### src/rtl/tp_input_conditioner.sv
// Debounces the board key into a move_on pulse and turns raw touch samples into one tap per press.
// Latency: move_on 1 cycle after the debounced fall, tap 1 cycle after the confirming sample; no backpressure.
module tp_input_conditioner #(
  parameter int          DEBOUNCE_CYCLES = 1_000_000,
  parameter int          TOUCH_STABLE    = 3,
  parameter int          RELEASE_STABLE  = 3,
  parameter int          JITTER          = 8,
  parameter int          MAX_X           = 800,
  parameter int          MAX_Y           = 480,
  parameter logic [15:0] IDLE_COORD      = 16'hFFFF
) (
  input  logic        clk,
  input  logic        rst_n,
  input  logic        key_n,
  input  logic        tp_sample_valid,
  input  logic        tp_pressed,
  input  logic [15:0] tp_raw_x,
  input  logic [15:0] tp_raw_y,
  output logic        move_on,
  output logic        tap_valid,
  output logic [15:0] tp_x_coord,
  output logic [15:0] tp_y_coord,
  output logic        touch_active
);

  localparam int KW = $clog2(DEBOUNCE_CYCLES + 1);
  localparam int TW = $clog2(TOUCH_STABLE + 1);
  localparam int RW = $clog2(RELEASE_STABLE + 1);

  typedef enum logic [1:0] {S_IDLE, S_CONFIRM, S_HELD, S_RELEASE} state_t;

  logic          key_s1, key_s2, key_stable, key_stable_d;
  logic [KW-1:0] key_cnt;

  // With a 1-bit level, "synced differs from stable" only persists while the synced value is unchanged,
  // so returning to the stable level is the only way a run can break.
  always_ff @(posedge clk or negedge rst_n) begin
    if (!rst_n) begin
      key_s1       <= 1'b1;
      key_s2       <= 1'b1;
      key_stable   <= 1'b1;
      key_stable_d <= 1'b1;
      key_cnt      <= '0;
      move_on      <= 1'b0;
    end else begin
      key_s1       <= key_n;
      key_s2       <= key_s1;
      key_stable_d <= key_stable;
      move_on      <= key_stable_d & ~key_stable;
      if (key_s2 == key_stable) begin
        key_cnt <= '0;
      end else if (key_cnt == KW'(DEBOUNCE_CYCLES - 1)) begin
        key_stable <= key_s2;
        key_cnt    <= '0;
      end else begin
        key_cnt <= key_cnt + 1'b1;
      end
    end
  end

  state_t        state, state_n;
  logic [15:0]   anchor_x, anchor_y, anchor_x_n, anchor_y_n, fire_x, fire_y;
  logic [TW-1:0] cnt, cnt_n;
  logic [RW-1:0] rcnt, rcnt_n;
  logic          fire, sample_down, near;
  logic signed [16:0] dx, dy;
  logic [16:0]   dx_abs, dy_abs;

  assign sample_down = tp_pressed && (tp_raw_x < 16'(MAX_X)) && (tp_raw_y < 16'(MAX_Y));
  assign dx     = $signed({1'b0, tp_raw_x}) - $signed({1'b0, anchor_x});
  assign dy     = $signed({1'b0, tp_raw_y}) - $signed({1'b0, anchor_y});
  assign dx_abs = dx[16] ? 17'(-dx) : 17'(dx);
  assign dy_abs = dy[16] ? 17'(-dy) : 17'(dy);
  assign near   = (dx_abs <= 17'(JITTER)) && (dy_abs <= 17'(JITTER));
  assign touch_active = (state != S_IDLE);

  always_comb begin
    state_n    = state;
    anchor_x_n = anchor_x;
    anchor_y_n = anchor_y;
    cnt_n      = cnt;
    rcnt_n     = rcnt;
    fire       = 1'b0;
    fire_x     = anchor_x;
    fire_y     = anchor_y;
    if (tp_sample_valid) begin
      case (state)
        S_IDLE: begin
          if (sample_down) begin
            anchor_x_n = tp_raw_x;
            anchor_y_n = tp_raw_y;
            if (TOUCH_STABLE == 1) begin
              fire    = 1'b1;
              fire_x  = tp_raw_x;
              fire_y  = tp_raw_y;
              cnt_n   = '0;
              rcnt_n  = '0;
              state_n = S_HELD;
            end else begin
              cnt_n   = TW'(1);
              state_n = S_CONFIRM;
            end
          end
        end
        S_CONFIRM: begin
          if (!sample_down) begin
            cnt_n   = '0;
            state_n = S_IDLE;
          end else if (near) begin
            if (cnt == TW'(TOUCH_STABLE - 1)) begin
              fire    = 1'b1;
              cnt_n   = '0;
              rcnt_n  = '0;
              state_n = S_HELD;
            end else if (cnt != TW'(TOUCH_STABLE)) begin
              cnt_n = cnt + 1'b1;
            end
          end else begin
            // finger slid too far: restart confirmation around the new position
            anchor_x_n = tp_raw_x;
            anchor_y_n = tp_raw_y;
            cnt_n      = TW'(1);
          end
        end
        S_HELD: begin
          if (!sample_down) begin
            if (RELEASE_STABLE == 1) begin
              rcnt_n  = '0;
              state_n = S_IDLE;
            end else begin
              rcnt_n  = RW'(1);
              state_n = S_RELEASE;
            end
          end
        end
        S_RELEASE: begin
          if (sample_down) begin
            rcnt_n  = '0;
            state_n = S_HELD;
          end else if (rcnt == RW'(RELEASE_STABLE - 1)) begin
            rcnt_n  = '0;
            state_n = S_IDLE;
          end else if (rcnt != RW'(RELEASE_STABLE)) begin
            rcnt_n = rcnt + 1'b1;
          end
        end
        default: state_n = S_IDLE;
      endcase
    end
  end

  always_ff @(posedge clk or negedge rst_n) begin
    if (!rst_n) begin
      state      <= S_IDLE;
      anchor_x   <= '0;
      anchor_y   <= '0;
      cnt        <= '0;
      rcnt       <= '0;
      tap_valid  <= 1'b0;
      tp_x_coord <= IDLE_COORD;
      tp_y_coord <= IDLE_COORD;
    end else begin
      state      <= state_n;
      anchor_x   <= anchor_x_n;
      anchor_y   <= anchor_y_n;
      cnt        <= cnt_n;
      rcnt       <= rcnt_n;
      tap_valid  <= fire;
      tp_x_coord <= fire ? fire_x : IDLE_COORD;
      tp_y_coord <= fire ? fire_y : IDLE_COORD;
    end
  end

endmodule
### config.mk
export PLATFORM = ihp-sg13g2
export DESIGN_NAME = tp_input_conditioner
export DESIGN_NICKNAME = d
export VERILOG_FILES = /design/src/rtl/tp_input_conditioner.sv
export SDC_FILE = /design/constraint.sdc
export NUM_CORES = 1
export LEC_CHECK = 0
export BUFFER_PORTS_ARGS = -buffer_cell sg13g2_buf_1
export CAP_MARGIN = 20
export CELL_PAD_IN_SITES_DETAIL_PLACEMENT = 0
export CELL_PAD_IN_SITES_GLOBAL_PLACEMENT = 1
export CORE_MARGIN = 20
export CORE_UTILIZATION = 50
export DETAILED_ROUTE_END_ITERATION = 16
export PLACE_DENSITY_LB_ADDON = 0.1
export REMOVE_ABC_BUFFERS = 1
export SYNTH_ARGS = -nofsm -noshare
export SYNTH_HDL_FRONTEND = slang
export SYNTH_SLANG_ARGS = --single-unit
### constraint.sdc
create_clock -name clk -period 4.01 [get_ports clk]
set_clock_uncertainty 0.05 [all_clocks]
set_input_delay 0.401 -clock clk [delete_from_list [all_inputs] [get_ports clk]]
set_output_delay 0.401 -clock clk [all_outputs]
set_load 0.01 [all_outputs]
# After elaboration in Yosys (flattened, before gate mapping)
# Index checks and enable logic that the tools add are counted.
[word_totals]
reg_bits = 96
input_bits = 37
output_inout_bits = 35
wordCells = 100
[classes]
n_addsub = 7
magnitude_cmp = 4
n_eq_ne = 20
mux = 40
n_bitwise = 3
reduce_logical = 12
[op_table]
columns = ["operator", "count"]
rows = [
  ["16-bit two-way mux", 8],
  ["16-bit case mux with 2 select lines", 2],
  ["20-bit two-way mux", 2],
  ["2-bit two-way mux", 18],
  ["17-bit by 4-bit <= comparator with 1-bit output, second input constant", 2],
  ["17-bit two-way mux", 2],
  ["17-bit negator", 2],
  ["16-bit by 16-bit subtractor with 17-bit output", 2],
  ["20-bit by 1-bit adder with 20-bit output, second input constant", 1],
  ["20-bit == test, second input constant", 1],
  ["16-bit by 10-bit less-than comparator with 1-bit output, second input constant", 1],
  ["16-bit by 9-bit less-than comparator with 1-bit output, second input constant", 1],
  ["2-bit inequality test, second input constant", 8],
  ["3-bit inequality test, second input constant", 3],
  ["2-bit == test, second input constant", 4],
  ["2-bit case mux with 4 select lines", 1],
  ["7-bit AND reduction", 1],
  ["2-bit case mux with 3 select lines", 1],
  ["6-bit AND reduction", 1],
  ["1-bit two-way mux", 5],
  ["5-bit inequality test, second input constant", 1],
  ["5-bit AND reduction", 1],
  ["2-bit by 1-bit adder with 2-bit output, second input constant", 2],
  ["4-bit inequality test, second input constant", 1],
  ["11 further kinds", 15],
]

# Logic depth before layout (Yosys ltp)
[depth]
depth_word = 10
mapped_depth = 18
mapped_depth_nobuf = 12

# Worst setup path after synthesis
# Ideal clock, no wire load.
[synth_path]
path_kind = "input to register"
start = "input tp_raw_y[0]"
end = "register anchor_y[6]"
setup_time_ns = 0.122
arrival_time_ns = 2.504
required_time_ns = 3.838
slack_ns = 1.334
cell_stages = 15
n_path_buf = 3
path_cell_list = "nand2b_1 > a221oi_1 > buf_1 > nor3_1 > a221oi_1 > a221oi_1 > a221oi_1 > nor3_2 > mux2_1 > nand4_1 > or4_1 > o21ai_1 > buf_4 > buf_8 > mux2_1"
[synth_between]
elab_chain_len = 7
word_cells_on_any_way = 11
classes_between = "2 x add/sub; 2 x order compare; 3 x eq/ne; 1 x mux; 3 x reduce/logical"
[synth_rtl]
columns = ["element", "line", "rtl"]
rows = [
  ["start: declaration", "18", "input logic [15:0] tp_raw_y,"],
  ["16-bit by 16-bit subtractor with 17-bit output", "71", "assign dy = $signed({1'b0, tp_raw_y}) - $signed({1'b0, anchor_y});"],
  ["17-bit negator", "73", "assign dy_abs = dy[16] ? 17'(-dy) : 17'(dy);"],
  ["17-bit two-way mux", "73", ""],
  ["17-bit by 4-bit <= comparator with 1-bit output", "74", "assign near = (dx_abs <= 17'(JITTER)) && (dy_abs <= 17'(JITTER));"],
  ["1-bit logical AND", "74", ""],
  ["2-bit inequality test (no source line)", "n/a", ""],
  ["5-bit AND reduction (no source line) *", "n/a", ""],
  ["end signal: assignment", "165", "anchor_y <= anchor_y_n;"],
  ["end: declaration", "62", "logic [15:0] anchor_x, anchor_y, anchor_x_n, anchor_y_n, fire_x, fire_y;"],
]
# Mark *: on every way between the ends. The rest lies on a longest branch, timed or not.
# A chain may end at the register's enable or synchronous reset.

# Worst setup path in the final report
[layout_path]
start = "register anchor_y[0]"
end = "register anchor_y[6]"
[layout_between]
elab_chain_len = 7
[layout_rtl]
columns = ["element", "line"]
rows = [
  ["16-bit by 16-bit subtractor with 17-bit output *", "71"],
  ["17-bit negator", "73"],
  ["17-bit two-way mux *", "73"],
  ["17-bit by 4-bit <= comparator with 1-bit output *", "74"],
  ["1-bit logical AND *", "74"],
  ["2-bit inequality test (no source line) *", "n/a"],
  ["5-bit AND reduction (no source line) *", "n/a"],
]
# Marked as above.

==> run_results.csv <==
group,metric,value,unit
synth,yosysWarnings,1,
sta,rsz0062_at_grt,"false",
floorplan,io_pins,72,
place,place.gp.congestion,0.5245,
place,io_buffers,71,
setup_path,end_kind,"flip-flop",
setup_path,critPathMaxFanout,8,
synth,synth_area,11690,um^2
clock_tree,ctsLongestPathBuffers,2,
cells_and_area,drive_gt1_share,3.437,%
synth,netlist.area_leader.share,35.19,%
sta,tightest_slew,0.5149,ns
grt,antenna_found_initial,0,
place,dpl.hpwl,17990,um
place,dp_cells,873,
clock_tree,cts.clk_slew.worst_paths,0.03,ns
floorplan,die_w,192.9,um
route,detail_route.iter0.violations,283,
clock_tree,cts_max_level,4,
clock_tree,clock-sinks,84,
route,metal2_length,10950,um
floorplan,num_rows,39,
route,totalWireLength,22410,um
cells_and_area,num_antenna_cells,0,
floorplan,core-area,22500,um^2
sta,post-route-period-util,83.11,%
sta,drv_fanout,1,
worst_hold_path,worstHoldStart,"key_s1",
synth,ys_seq_elements,84,
floorplan,start_util,51.97,%
floorplan,n_tap_cell,0,
cells_and_area,nets,929,
outcome,status,"finished, violations left",
route,wl_per_cell,24.85,um
route,wl_metal3,10660,um
clock_tree,root_buffer,"buf_8",
setup_path,worstPathArrival,3.46,ns
power_and_ir_drop,power_leakage,676.6,nW
floorplan,die_area,37220,um^2
worst_hold_path,min_path_type,"flip-flop to flip-flop",
route,top_layer,"Metal5",
cells_and_area,fin_util,55.86,%
place,dp_slack,0.3433,ns
synth,synth_cell_types,32,
sta,final-max-slew-violation-count,0,
sta,hold_slack,0.1470,ns
clock_tree,cts_resized,0,
sta,slew-limit-headroom,79.47,%
setup_path,path_class,"flip-flop to flip-flop",
power_and_ir_drop,power_density,172.4,nW/um^2
synth,synthCells,849,
route,drc,0,
cells_and_area,instances_no_fill,902,
synth,synthTopCellsByCount,"nor2_1 (89), dfrbpq_1 (84), inv_1 (61), nand2_1 (61), buf_1 (47)",
synth,synth_area_leaders,"dfrbpq_1 (35%), nor2_1 (5.5%), mux2_1 (4.3%)",
sta,final.min_clock_period,3.333,ns
route,via_count,5798,
clock_tree,cts_setup_buffers,0,
floorplan,fp.dieH,192.9,um
sta,final-hold-violation-count,0,
grt,grt_overflow,0,
setup_path,startpoint,"anchor_y[0]",
grt,grt_max_degree,17,
sta,fmax,0.3000,GHz
clock_tree,cts_tree,"built",
grt,grt_pass1_wl,35870,um
sta,finalSetupViolations,0,
route,postRouteAntennaNets,0,
route,wl_metal4,707,um
grt,grt_pass1_vias,5868,
route,post_drt_via_cell_ratio,6.428,
power_and_ir_drop,ir_worst_vdd,0.001551,V
sta,fin_setup_tns,0,ns
grt,grt.total_usage,8.191,%
setup_path,cp_data_required_time,4.14,ns
clock_tree,ctsHoldBuffers,0,
synth,synth_most_common_cell,"nor2_1",
cells_and_area,area_growth,7.494,%
cells_and_area,n_fill_cell,1277,
clock_tree,cts_buffers,17,
outcome,violations,"max-fanout violations",
sta,postLayoutSetupSlackWorst,0.6772,ns
flow_run,drv_cap,0,
synth,avgSynthCellArea,13.77,um^2
synth,ys_seq_area_share,35.19,%
clock_tree,clock_latency,0.30,ns
route,firstDrtPassIters,4,
setup_path,rr_startpoint,"anchor_y[0]",
synth,yosys.area.top_type,"dfrbpq_1",
synth,synthFlopType,"dfrbpq_1",
setup_path,critPathLaunchType,"flip-flop",
-- layout by cell type (no fill, tap or decap), types with 19 or more instances in the layout --
master and instances:
nor4_1 19, nor3_1 29, nand4_1 19, o21ai_1 41
nand3_1 25, xnor2_1 33, xor2_1 25, nand2_1 61
a221oi_1 25, inv_1 73, mux2_1 28, nand2b_1 40
dfrbpq_1 84, and2_1 35, nor2b_1 32, a21oi_1 44
buf_1 94, nor2_1 89
-- layer usage --
metal,track usage [%],vias up
Metal1,-,3034
Metal3,13.89,142
Metal5,0,-
Metal2,19.37,2616
Metal4,0.08465,6
-- state kept, by name (all words and copies together), names as in the netlist, 2 cells and up --
name and cells:
cnt 2, state 2, anchor_y 16, key_cnt 20, anchor_x 16, tp_y_coord 10, tp_x_coord 10, rcnt 2
-- worst max-delay path, cell delays in order, from the launching register on --
cell and delay, ns:
dfrbpq_1 0.23, nand2b_1 0.11, a221oi_1 0.36, nor3_1 0.15
a221oi_1 0.19, nand3b_1 0.22, a221oi_1 0.35, and4_1 0.27
nor3_1 0.07, a21o_1 0.12, or4_1 0.21, o21ai_1 0.42
buf_2 0.27, mux2_1 0.19
-- power breakdown --
group / switching (mW) / internal, mW / total [mW]
Sequential: 0.00233 / 1.14 / 1.14
Clock: 0.275 / 0.606 / 0.881
Combinational: 0.0957 / 0.0528 / 0.149
-- worst paths after layout --
| kind | to | slack [ns] | depth (start not counted) |
|---|---|---|---|
| setup reg to reg | anchor_y[6] | 0.68 | 13 |
| setup / recovery | anchor_y[6] | 0.68 | 13 |
| max in group asynchronous | key_cnt[5] | 2.53 | 5 |
| min in group asynchronous | rcnt[1] | 0.32 | 1 |
| hold / removal | key_s2 | 0.15 | 0 |
| hold reg to reg | key_s2 | 0.15 | 0 |
-- cell type report --
class                   count  area, um^2  area share (%)
clock buffers              17       749.3           5.961
flip-flops and latches     84        4115           32.74
inverters                  61       332.0           2.641
repair buffers             98       747.5           5.947
clock inverters            12       65.32          0.5196
multi-input cells         630        6561           52.19
-- kinds of logic (layout without fill, tap and decap cells) --
family / Yosys count / count (layout) / share of synthesized area (%)
compound gates: 133 / 133 / 12.02
xor+xnor: 58 / 58 / 7.200
buf+inv: 135 / 188 / 8.705
flops: 84 / 84 / 35.19
mux: 28 / 28 / 4.345
simple gates: 411 / 411 / 32.54
-- through the flow --
step                      instance area, um^2  power [mW]
after floorplan                         11010       1.236
after global placement                  11760       1.292
after detailed placement                11760       1.294
after CTS                               12570       2.184
after global routing                    12570       2.234
final                                   12570       2.168
Note: power is estimated with default switching activity, not from simulation.
